--- src/rtl/seg_pkg.sv ---
// Shared constants and helpers for the multiplexed 7-segment scan display.
// The segment table is active-high; the display polarity is applied by seg_polarity().
package seg_pkg;

    localparam int NDIG = 8;

    localparam logic [7:0] SEG_OFF_AL = 8'hFF;
    localparam logic [7:0] SEG_OFF_AH = 8'h00;

    // Bit order is {g,f,e,d,c,b,a}, indexed by the hex nibble value
    localparam logic [6:0] HEX_SEG [16] = '{
        7'h3F, 7'h06, 7'h5B, 7'h4F,
        7'h66, 7'h6D, 7'h7D, 7'h07,
        7'h7F, 7'h6F, 7'h77, 7'h7C,
        7'h39, 7'h5E, 7'h79, 7'h71
    };

    typedef struct packed {
        logic [31:0] value;
        logic [7:0]  dp;
    } disp_word_t;

    function automatic logic [7:0] seg_polarity(input logic [7:0] pattern, input bit active_low);
        return active_low ? ~pattern : pattern;
    endfunction

endpackage

--- src/rtl/seg_scan_display_dec.sv ---
// Combinational hex digit decoder: nibble plus decimal point to an active-high
// segment byte {dp,g,f,e,d,c,b,a}.
module hex7seg_dec
    import seg_pkg::*;
(
    input  logic [3:0] nibble,
    input  logic       dp,
    output logic [7:0] pattern
);

    assign pattern = {dp, HEX_SEG[nibble]};

endmodule

--- src/rtl/seg_scan_display.sv ---
// Time-multiplexed 8-digit hex display. A captured value waits in a pending
// register and is only committed at a frame boundary so a scan never tears.
module seg_scan_display
    import seg_pkg::*;
#(
    parameter int SCAN_DIV       = 50000,
    parameter bit BLANK_LZ       = 1'b1,
    parameter bit SEG_ACTIVE_LOW = 1'b1
) (
    input  logic        clk,
    input  logic        rst,
    input  logic [31:0] data,
    input  logic [7:0]  dp_in,
    input  logic        data_vld,
    output logic [7:0]  seg,
    output logic [2:0]  which,
    output logic        frame_done
);

    localparam int         CNT_W   = $clog2(SCAN_DIV);
    localparam logic [7:0] SEG_OFF = SEG_ACTIVE_LOW ? SEG_OFF_AL : SEG_OFF_AH;

    logic [CNT_W-1:0] presc_q;
    logic             tick;
    logic             boundary;
    logic [2:0]       which_q;
    logic [2:0]       which_d;
    disp_word_t       pend_q;
    logic             pend_flag_q;
    disp_word_t       shadow_q;
    disp_word_t       shadow_d;
    logic             frame_done_q;
    logic [7:0]       seg_q;
    logic [7:0]       seg_d;
    logic [3:0]       nibble;
    logic             dp_bit;
    logic [31:0]      upper;
    logic             blank;
    logic [7:0]       raw_pattern;

    assign tick     = (presc_q == CNT_W'(SCAN_DIV - 1));
    assign boundary = tick && (which_q == 3'(NDIG - 1));

    always_ff @(posedge clk or posedge rst) begin
        if (rst) begin
            presc_q <= '0;
        end else if (tick) begin
            presc_q <= '0;
        end else begin
            presc_q <= presc_q + CNT_W'(1);
        end
    end

    assign which_d = tick ? (which_q + 3'd1) : which_q;

    always_ff @(posedge clk or posedge rst) begin
        if (rst) begin
            which_q      <= 3'd0;
            frame_done_q <= 1'b0;
        end else begin
            which_q      <= which_d;
            frame_done_q <= boundary;
        end
    end

    // A strobe landing on the boundary bypasses pending and commits directly
    always_comb begin
        shadow_d = shadow_q;
        if (boundary) begin
            if (data_vld) begin
                shadow_d.value = data;
                shadow_d.dp    = dp_in;
            end else if (pend_flag_q) begin
                shadow_d = pend_q;
            end
        end
    end

    always_ff @(posedge clk or posedge rst) begin
        if (rst) begin
            pend_q      <= '0;
            pend_flag_q <= 1'b0;
            shadow_q    <= '0;
        end else begin
            if (data_vld) begin
                pend_q.value <= data;
                pend_q.dp    <= dp_in;
            end
            if (boundary) begin
                pend_flag_q <= 1'b0;
            end else if (data_vld) begin
                pend_flag_q <= 1'b1;
            end
            shadow_q <= shadow_d;
        end
    end

    // Segment data is computed from the next digit index and next shadow so
    // seg and which always change together on the tick edge.
    assign nibble = shadow_d.value[{which_d, 2'b00} +: 4];
    assign dp_bit = shadow_d.dp[which_d];
    assign upper  = shadow_d.value >> {which_d, 2'b00};
    assign blank  = BLANK_LZ && (which_d != 3'd0) && (upper == '0);

    hex7seg_dec u_dec (
        .nibble  (nibble),
        .dp      (dp_bit),
        .pattern (raw_pattern)
    );

    assign seg_d = blank ? SEG_OFF : seg_polarity(raw_pattern, SEG_ACTIVE_LOW);

    always_ff @(posedge clk or posedge rst) begin
        if (rst) begin
            seg_q <= SEG_OFF;
        end else if (tick) begin
            seg_q <= seg_d;
        end
    end

    assign seg        = seg_q;
    assign which      = which_q;
    assign frame_done = frame_done_q;

endmodule

--- config.mk ---
export PLATFORM = asap7
export DESIGN_NAME = seg_scan_display
export DESIGN_NICKNAME = d
export VERILOG_FILES = /design/src/rtl/seg_pkg.sv /design/src/rtl/seg_scan_display_dec.sv /design/src/rtl/seg_scan_display.sv
export SDC_FILE = /design/constraint.sdc
export NUM_CORES = 1
export LEC_CHECK = 0
export BUFFER_PORTS_ARGS = -buffer_cell BUFx2_ASAP7_75t_R
export CORE_UTILIZATION = 30
export CORNER = TC
export DETAILED_ROUTE_END_ITERATION = 10
export GPL_TIMING_DRIVEN = 0
export RECOVER_POWER = 25
export REMOVE_ABC_BUFFERS = 1
export SLEW_MARGIN = 5
export SYNTH_ARGS = -nofsm -noshare
export SYNTH_HDL_FRONTEND = slang
export SYNTH_SLANG_ARGS = --single-unit
--- constraint.sdc ---
# times in ps, capacitances in fF
create_clock -name clk -period 655 [get_ports clk]
set_input_delay 32.75 -clock clk [delete_from_list [all_inputs] [get_ports clk]]
set_output_delay 32.75 -clock clk [all_outputs]
set_load 0.5 [all_outputs]
Yosys cells after proc, flatten, opt, wreduce, memory -nomap -nowiden
Memory sizes are Yosys's and may differ from the RTL's.
Cells that the tools add are included.
{"block": "classes", "n_addsub": 2, "n_mul": 0, "div_mod_pow": 0, "n_lt_le_gt_ge": 2, "n_eq_ne": 2, "n_shift": 2, "mux": 12, "bitwise": 2, "n_reduce_logical": 5}
{"cell": "$mux W40", "n": 3}
{"cell": "$logic_not A32 Y1", "n": 1}
{"cell": "$shiftx A32 B6 Y4", "n": 1}
{"cell": "$shr A32 B5 Y32", "n": 1}
{"cell": "$add A16 B1 Y16 const B", "n": 1}
{"cell": "$eq A16 B16 Y1 const B", "n": 1}
{"cell": "$mux W16", "n": 1}
{"cell": "$mux W7", "n": 2}
{"cell": "$mux W8", "n": 1}
{"cell": "$not A8 Y8", "n": 1}
{"cell": "$ge A5 B5 Y1 const B", "n": 1}
{"cell": "$not A4 Y5", "n": 1}
{"cell": "$lt A3 B4 Y1 const B", "n": 1}
{"cell": "$add A3 B1 Y3 const B", "n": 1}
{"cell": "$bmux W1 S3", "n": 1}
{"cell": "$eq A3 B3 Y1 const B", "n": 1}
{"cell": "$mux W1", "n": 3}
{"cell": "$mux W3", "n": 1}
{"cell": "$reduce_bool A3 Y1", "n": 1}
{"cell": "$logic_and A1 B1 Y1", "n": 2}
{"cell": "$reduce_bool A2 Y1", "n": 1}
{"block": "totals", "ff_bits": 109, "latch_bits": 0, "mem_bits_rw": 0, "mem_bits_ro": 112, "in_bits": 43, "output_inout_bits": 12, "elab_cells": 37, "n_memories": 1}
{"name": "(name not given)", "words": 16, "width": 7, "read_ports": 1, "rd_clocked_by_memory_dff": 0, "write_ports": 0, "line": "seg_scan_display_dec.sv:11", "text": "assign pattern = {dp, HEX_SEG[nibble]};"}

Logic depth before layout (Yosys ltp)
Gate-level depths: netlist of the first run.
{"block": "logic_depth", "depth_word": 10, "depth_mapped": 14, "mapped_depth_nobuf": 12}

Hierarchy
Synthesis of the first run repeated with hierarchy kept, for this count alone.
{"block": "hier_totals", "hier_cells": 770, "hier_area_um2": 104.889}
{"mod": "seg_scan_display", "n_inst": 1, "cells_each": 733, "area_per_inst_um2": 101.287, "seq_area_each_um2": 41.320}
{"mod": "hex7seg_dec", "n_inst": 1, "cells_each": 37, "area_per_inst_um2": 3.601, "seq_area_each_um2": 0.000}

Worst setup path after synthesis of the first run
OpenSTA, ideal clock, no wires.
{"block": "synth_timing", "path_type": "register to register", "start": "register presc_q[0]", "end": "register seg_q[5], in the netlist seg[5]", "setup_time_ps": 19.0, "arrival_ps": 529.1, "required_ps": 636.0, "slack_ps": 106.9, "path_stages_with_launch": 13, "n_path_buf": 1, "synth_period_minus_slack_ps": 548.1, "cell_sequence": "DFFASRHQNx1 -> OR4x1 -> OR5x1 -> OR4x1 -> BUFx6f -> AO22x2 -> OR4x1 -> OR3x1 -> OA211x2 -> OR4x1 -> AOI211x1 -> AO31x2 -> OA31x2"}
{"block": "synth_via", "elab_chain_len": 10, "word_cells_on_any_way": 15, "cone_classes": "1 x eq/ne; 2 x shift; 5 x mux; 2 x bitwise; 4 x reduce/logical; 1 x memory"}
{"item": "start: declaration", "line": "seg_scan_display.sv:23", "text": "logic [CNT_W-1:0] presc_q;"}
{"item": "start signal: assignment", "line": "seg_scan_display.sv:50", "text": "presc_q <= presc_q + CNT_W'(1);"}
{"item": "$eq A16 B16 Y1 *", "line": "seg_scan_display.sv:41", "text": "assign tick = (presc_q == CNT_W'(SCAN_DIV - 1));"}
{"item": "$logic_and A1 B1 Y1", "line": "seg_scan_display.sv:42", "text": "assign boundary = tick && (which_q == 3'(NDIG - 1));"}
{"item": "$mux W40", "line": "seg_scan_display.sv:69", "text": "if (boundary) begin"}
{"item": "$shiftx A32 B6 Y4", "line": "seg_scan_display.sv:100", "text": "assign nibble = shadow_d.value[{which_d, 2'b00} +: 4];"}
{"item": "$not A4 Y5 (implied by the code)", "line": "seg_scan_display_dec.sv:11"}
{"item": "$mem_v2 Z16 W7"}
{"item": "$mux W7 (implied by the code) (2 in series)", "line": "seg_scan_display_dec.sv:11"}
{"item": "$not A8 Y8", "line": "seg_pkg.sv:24", "text": "return active_low ? ~pattern : pattern;"}
{"item": "$mux W8", "line": "seg_scan_display.sv:111", "text": "assign seg_d = blank ? SEG_OFF : seg_polarity(raw_pattern, SEG_ACTIVE_LOW);"}
{"item": "end signal: assignment", "line": "seg_scan_display.sv:117", "text": "seg_q <= seg_d;"}
{"item": "end: declaration", "line": "seg_scan_display.sv:33", "text": "logic [7:0] seg_q;"}
Every way passes the cells marked *; elsewhere a longest branch is shown, timed or not. The select of a mux whose other input is x is not followed.
A chain may end at the register's enable or synchronous reset.

Worst setup path after layout of the first run
{"block": "layout_timing", "start": "register presc_q[1]", "end": "register seg_q[5], in the netlist seg[5]"}
Same word-level chain as after synthesis.

==> qor.yml, run 1 <==
sta:
  slew_headroom_pct: 10.29
  report.final.setup_viol: 0
  fin_hold_ws_ps: 4.935
  worst_slew_pin_slew_ps: 287.1
  rsz0062_at_grt: "no"
  finalWorstPathRequiredPeriod_ps: 631.0
  fmax_mhz: 1585
  period_share_pct: 96.34
  finalClockSkew_ps: 5.101
  drv_slew: 0
  hold_viol: 0
setup_path:
  endpoint_kind: "register"
  worstReg2RegStart: "presc_q[1]"
  crit_path_frequent_cell: "OR4x1"
  critical_path_buf_inv_count: 1
  rr_worst_depth: 12
  slowest_delay_ps: 80
  start_kind: "register"
  critical-path-top-delay-family: "simple AND/OR/NAND/NOR gates"
  path_cells: "OR4x1 -> OR5x2 -> OR4x1 -> NAND2x2 -> INVx3 -> AO21x1 -> OA211x2 -> OR3x1 -> NAND2x1 -> AND4x1 -> AO31x2 -> OA31x2"
  reg2reg_to: "seg[5]"
  cp_data_arrival_time_ps: 684
  crit_fanout: 18
  reg2reg_slack_ps: 24
  path_class: "reg -> reg"
  crit_slowest_cell: "DFFASRHQNx1"
  crit_required_ps: 708
yosys:
  synth_seq_cells: 109
  syn_avg_cell_area_sq_um: 0.1443
  seq_area_frac_synth_pct: 44.06
  async_reset_ff_share_pct: 100.0
  syn-cell-area_sq_um: 93.78
  synthFlopType: "DFFASRHQNx1"
  synth_cell_types: 39
  ys.warnings.count: 1
  netlist_instances: 650
cells_and_area:
  final_area_sq_um: 113.0
  area_growth_pct: 20.46
  most-common-layout-cells: "134 x BUFx2, 109 x DFFASRHQNx1, 109 x TIEHIx1"
  layout_commonest_cell: "BUFx2"
  drive_gt1_share_pct: 35.57
  fin_nets: 918
  diodes: 0
detailed_routing:
  drc: 0
  viasPerCell: 6.954
  first_pass_iters: 4
  dr_wl_m4_um: 129
  wl_per_cell_um: 2.018
  drt-m2-wl_um: 829
  num_vias: 7024
  wl_m3_mm: 1.025
  drtIter0Drc: 161
  totalWireLength_mm: 2.038
  drt.antenna.violating_nets: 0
grt:
  grt_pass1_vias: 6454
  grt_max_degree: 44
  grt_pass1_wl_mm: 3.244
  groute.usage.overall_pct: 6.514
  grt_overflow_total: 0
clock_network:
  cts-root-buf: "BUFx4"
  clock-sinks: 109
  cts_max_level: 3
  cts_tree: "done"
  cts-buffers-inserted: 9
  clk_latency_ps: 69
  clk_path_buf_depth: 2
  clk_pin_slew_ps: 30
pwr:
  powerDensity_nw_per_um2: 2904
  power_leakage_nw: 86.03
  peakVddDrop_mv: 0.8368
floorplan:
  die-area_sq_um: 387.3
  rows: 65
  die_h_um: 19.68
  start_util_pct: 30.35
  coreArea_sq_um: 309.0
  ios: 55
  die_width_um: 19.68
worst_hold_path:
  hold_end: "pend_q[18]"
  whs_path_depth: 4
  hold_start: "data[10]"
  hp-class: "in -> reg"
run:
  drv_cap: 0
run_status:
  status: "complete, no violations"
placement:
  dpl_cell_area_sq_um: 105.3
  placement.io_buffers: 54
  routabilityCongestion: 0.5590
  post-dp-hpwl_mm: 1.455
-- where the power goes --
group          switching [W]  internal, W   total, W
clock network      0.0000643    0.0000461   0.000110
registers         0.00000451     0.000160   0.000165
logic              0.0000280    0.0000248  0.0000529
total              0.0000968     0.000231   0.000328
-- what timing repair did --
| action | CTS | global route |
|---|---|---|
| endpoints found under the setup margin | 8 | 7 |
| hold buffers | 62 | 14 |
| setup buffers | 1 | 9 |
| cloned | 1 | 0 |
| hold endpoints to repair | 75 | 14 |
| resized for setup | 3 | 2 |
| pin swaps | 1 | 2 |
-- logic make-up after synthesis --
family	share of synthesized area [%]
buf+inv	5.768
flops	44.06
compound gates	22.73
simple gates	25.34
other cells	0.04664
xor+xnor	2.052
-- synth_stat cells, types with 10 or more instances --
library cell	count	area share, %
BUFx2	39	3.0
AND4x1	10	1.1
OA21x2	58	6.3
NOR2x1	24	2.2
OR4x1	30	3.3
OR2x2	23	2.1
INVx1	52	2.4
AO22x1	13	1.8
AND2x2	21	2.0
OA211x2	16	2.0
NAND2x1	80	7.5
AND3x1	10	0.93
XNOR2x2	10	1.7
DFFASRHQNx1	109	44
OR3x1	29	2.7
AO21x1	40	3.7
-- worst max path at each step --
stage	from	end	slack, ps	depth (start not counted)
floorplan	data_vld	seg[5]	-39	11
global placement	data_vld	seg[5]	-209	12
detailed placement	presc_q[0]	seg[5]	-82	12
CTS	presc_q[0]	seg[5]	1	11
global route	pend_flag_q	seg[5]	6	13
finish	presc_q[1]	seg[5]	24	12
-- registers in the layout (all words and copies together), names as in the netlist --
signal / count
presc_q: 16
pend_q: 40
frame_done: 1
pend_flag_q: 1
shadow_q: 40
which: 3
seg: 8
-- area by class of cell --
| cell class | instances | area [sq um] |
|---|---|---|
| Tie cell | 109 | 4.768 |
| Clock inverter | 2 | 0.1750 |
| Timing Repair Buffer | 146 | 11.72 |
| Multi-Input combinational cell | 447 | 47.20 |
| Sequential cell | 109 | 41.32 |
| Clock buffer | 14 | 1.618 |
| Fill cell | 1549 | 196.0 |
| Inverter | 53 | 2.377 |
| Tap cell | 130 | 3.791 |
-- per-stage QoR --
stage               std cells  TNS, ps  total power (W)  worst slack (ps)  util, %
floorplan                 717   -238.2        0.0002046            -38.86        -
global placement          901    -1631        0.0002153            -208.9    33.39
detailed placement        907   -576.4        0.0002167            -82.25    34.07
CTS                       987        0        0.0003308             1.063    36.22
global route             1010        0        0.0003390             5.742    36.56
finish                   1010        0        0.0003281             23.97    36.56
-- per-layer routing --
metal | track usage, % | part of all wire, % | up-vias
M1 | - | - | 2639
M2 | 15.17 | 41 | 4011
M3 | 13.50 | 50 | 324
M4 | 1.274 | 6.3 | 50
M5 | 1.690 | 2.6 | 0
M6 | 0 | 0 | 0
M7 | 0 | 0 | -
-- tightest hold or removal path: stages --
cell	delay, ps
BUFx2	15
BUFx2	19
OAI21x1	14
INVx1	9
Power figures use the tool's default switching activity.
==> run 2: changes to the inputs <==
Settings changed: CELL_PAD_IN_SITES_DETAIL_PLACEMENT from default to 1, CELL_PAD_IN_SITES_GLOBAL_PLACEMENT from default to 2, PLACE_DENSITY_LB_ADDON from default to 0.1, SLEW_MARGIN 5 to default.
==> run 2 against run 1 <==
Register-to-register slack got worse by 2 ps; combinational power up 2%; critical path depth down 1; first-iteration DRC count decreased by 27%; critical endpoint is now seg[6].
==> qor.yml, run 2 (synthesis results as in run 1) <==
run_status:
  status: "complete, no violations"  # unchanged
floorplan:
  die_h_um: 19.68  # unchanged
  ios: 55  # unchanged
  die-area_sq_um: 387.3  # unchanged
  coreArea_sq_um: 309.0  # unchanged
  rows: 65  # unchanged
  start_util_pct: 30.35  # unchanged
  die_width_um: 19.68  # unchanged
detailed_routing:
  num_vias: 6987  # was 7024
  totalWireLength_mm: 2.328  # was 2.038 mm
  wl_m3_mm: 1.168  # was 1.025 mm
  drtIter0Drc: 118  # was 161
  dr_wl_m4_um: 109  # was 129 um
  first_pass_iters: 3  # was 4
  wl_per_cell_um: 2.319  # was 2.018 um
  drt.antenna.violating_nets: 0  # unchanged
  drt-m2-wl_mm: 1.003  # was 829 um
  viasPerCell: 6.959  # was 6.954
  top_layer_used: "M5"  # unchanged
  drc: 0  # unchanged
grt:
  groute.usage.overall_pct: 7.461  # was 6.514%
  grt_pass1_wl_mm: 3.618  # was 3.244 mm
  grt_overflow_total: 0  # unchanged
  grt_pass1_vias: 6787  # was 6454
  grt_max_degree: 44  # unchanged
setup_path:
  path_class: "reg -> reg"  # unchanged
  cp-startpoint: "presc_q[0]"  # was presc_q[1]
  crit_path_end: "seg[6]"  # was seg[5]
  crit_fanout: 15  # was 18
  endpoint_kind: "register"  # unchanged
  start_kind: "register"  # unchanged
  reg2reg_to: "seg[6]"  # was seg[5]
  cp_data_arrival_time_ps: 684  # about the same
  crit_required_ps: 706  # was 708 ps
  rr_worst_depth: 11  # was 12
  worstReg2RegStart: "presc_q[0]"  # was presc_q[1]
  reg2reg_slack_ps: 22  # was 24 ps
sta:
  fmax_mhz: 1580  # was 1585 MHz
  drv_slew: 0  # unchanged
  fin_hold_ws_ps: 5.150  # was 4.935 ps
  worst_slew_pin_slew_ps: 217.4  # was 287.1 ps
  slew_headroom_pct: 32.06  # was 10.29%
  period_share_pct: 96.64  # was 96.34%
  finalClockSkew_ps: 6.588  # was 5.101 ps
  report.final.setup_viol: 0  # unchanged
  hold_viol: 0  # unchanged
  rsz0062_at_grt: "no"  # unchanged
  finalSetupTns_ps: 0  # unchanged
  finalWorstPathRequiredPeriod_ps: 633.0  # was 631.0 ps
run:
  drv_cap: 0  # unchanged
cells_and_area:
  layout_commonest_cell: "BUFx2"  # unchanged
  reg.largest.list: "pend_q (40), shadow_q (40), presc_q (16)"  # unchanged
  multi_input_area_sq_um: 47.21  # was 47.20 sq um
  most-common-layout-cells: "136 x BUFx2, 109 x DFFASRHQNx1, 109 x TIEHIx1"  # was 134 x BUFx2, 109 x DFFASRHQNx1, 109 x TIEHIx1
  fin_nets: 912  # was 918
  diodes: 0  # unchanged
  drive_gt1_share_pct: 35.35  # was 35.57%
  final_area_sq_um: 112.6  # was 113.0 sq um
  final_core_util_pct: 36.45  # was 36.56%
  area_growth_pct: 20.09  # was 20.46%
  fill_cells: 1786  # was 1549
  final-seq-area_sq_um: 41.32  # unchanged
  final_cells: 1004  # was 1010
clock_network:
  cts_max_level: 3  # unchanged
  clk_path_buf_depth: 2  # unchanged
  cts_tree: "done"  # unchanged
  cts-root-buf: "BUFx4"  # unchanged
  clock-sinks: 109  # unchanged
  cts-buffers-inserted: 9  # unchanged
  clk_pin_slew_ps: 30  # about the same
  clk_latency_ps: 71  # was 69 ps
placement:
  post-dp-hpwl_mm: 1.631  # was 1.455 mm
  placement.io_buffers: 54  # unchanged
  routabilityCongestion: 0.5424  # was 0.5590
  dpl_cell_area_sq_um: 105.3  # about the same
  dp.cells: 906  # was 907
worst_hold_path:
  hp-class: "in -> reg"  # unchanged
pwr:
  peakVddDrop_mv: 0.8762  # was 0.8368 mV
  powerDensity_nw_per_um2: 2948  # was 2904 nW/um^2
  power_leakage_nw: 84.49  # was 86.03 nW
==> run 2: cell count changes in the layout (fill, tap and decap cells not counted), moves of 2 or more <==
cell    previous run  this run
BUFx2            134       136
BUFx8              2         4
BUFx3              9         3
BUFx10             3         0
==> run 2: cell type report <==
cell class | instances | area share (%)
multi-input cells | 447 | 41.92
flip-flops and latches | 109 | 36.69
repair buffers | 140 | 10.03
tie cells | 109 | 4.234
well taps | 130 | 3.366
inverters | 53 | 2.123
clock buffers | 16 | 1.631
==> run 2: worst min path at each step <==
stage,start,endpoint,slack (ps),cells past startpoint
global placement,presc_q[0],presc_q[0],58,0
global route,data[10],pend_q[18],2,4
finish,data[10],pend_q[18],5,4
floorplan,data[10],pend_q[18],40,2
CTS,data[10],pend_q[18],0.7,4
detailed placement,presc_q[0],presc_q[0],58,0
==> run 2: critical path, cell delays in order, from the launching register on <==
cell and delay, ps:
DFFASRHQNx1 82, OR4x1 58, OR5x2 91, OR5x1 65, XNOR2x2 48, INVx1 68, AOI221x1 43, AOI22x1 48
AND3x1 41, OR2x2 20, AO22x1 22, OA21x2 21
==> run 2: per-layer routing <==
layer,global-route usage (%),vias up
M3,15.40,258
M2,17.46,4059
M5,1.437,0
M1,-,2627
M7,0,-
M6,0,0
M4,1.921,43
==> run 2: per-stage QoR <==
| step | setup slack, ps | total power [W] |
|---|---|---|
| after CTS | 8.343 | 0.0003375 |
| after global routing | 4.460 | 0.0003445 |
| final | 22.04 | 0.0003320 |
| after global placement | -218.6 | 0.0002156 |
| after floorplan | -38.86 | 0.0002046 |
| after detailed placement | -100.6 | 0.0002181 |
==> run 2: what timing repair did <==
action                     in CTS  in global routing
hold endpoints to repair      125                  3
resized for setup               6                  1
gates cloned                    1                  0
setup buffers                   2                  2
pin swaps                       1                  1
hold buffers                   76                  1
setup endpoints to repair       8                  7
==> run 2: where the power goes <==
part | switching, W | internal (W) | leakage [nW]
combinational | 0.0000284 | 0.0000257 | 62.6
sequential | 0.00000454 | 0.000160 | 19.6
clock | 0.0000634 | 0.0000497 | 2.23
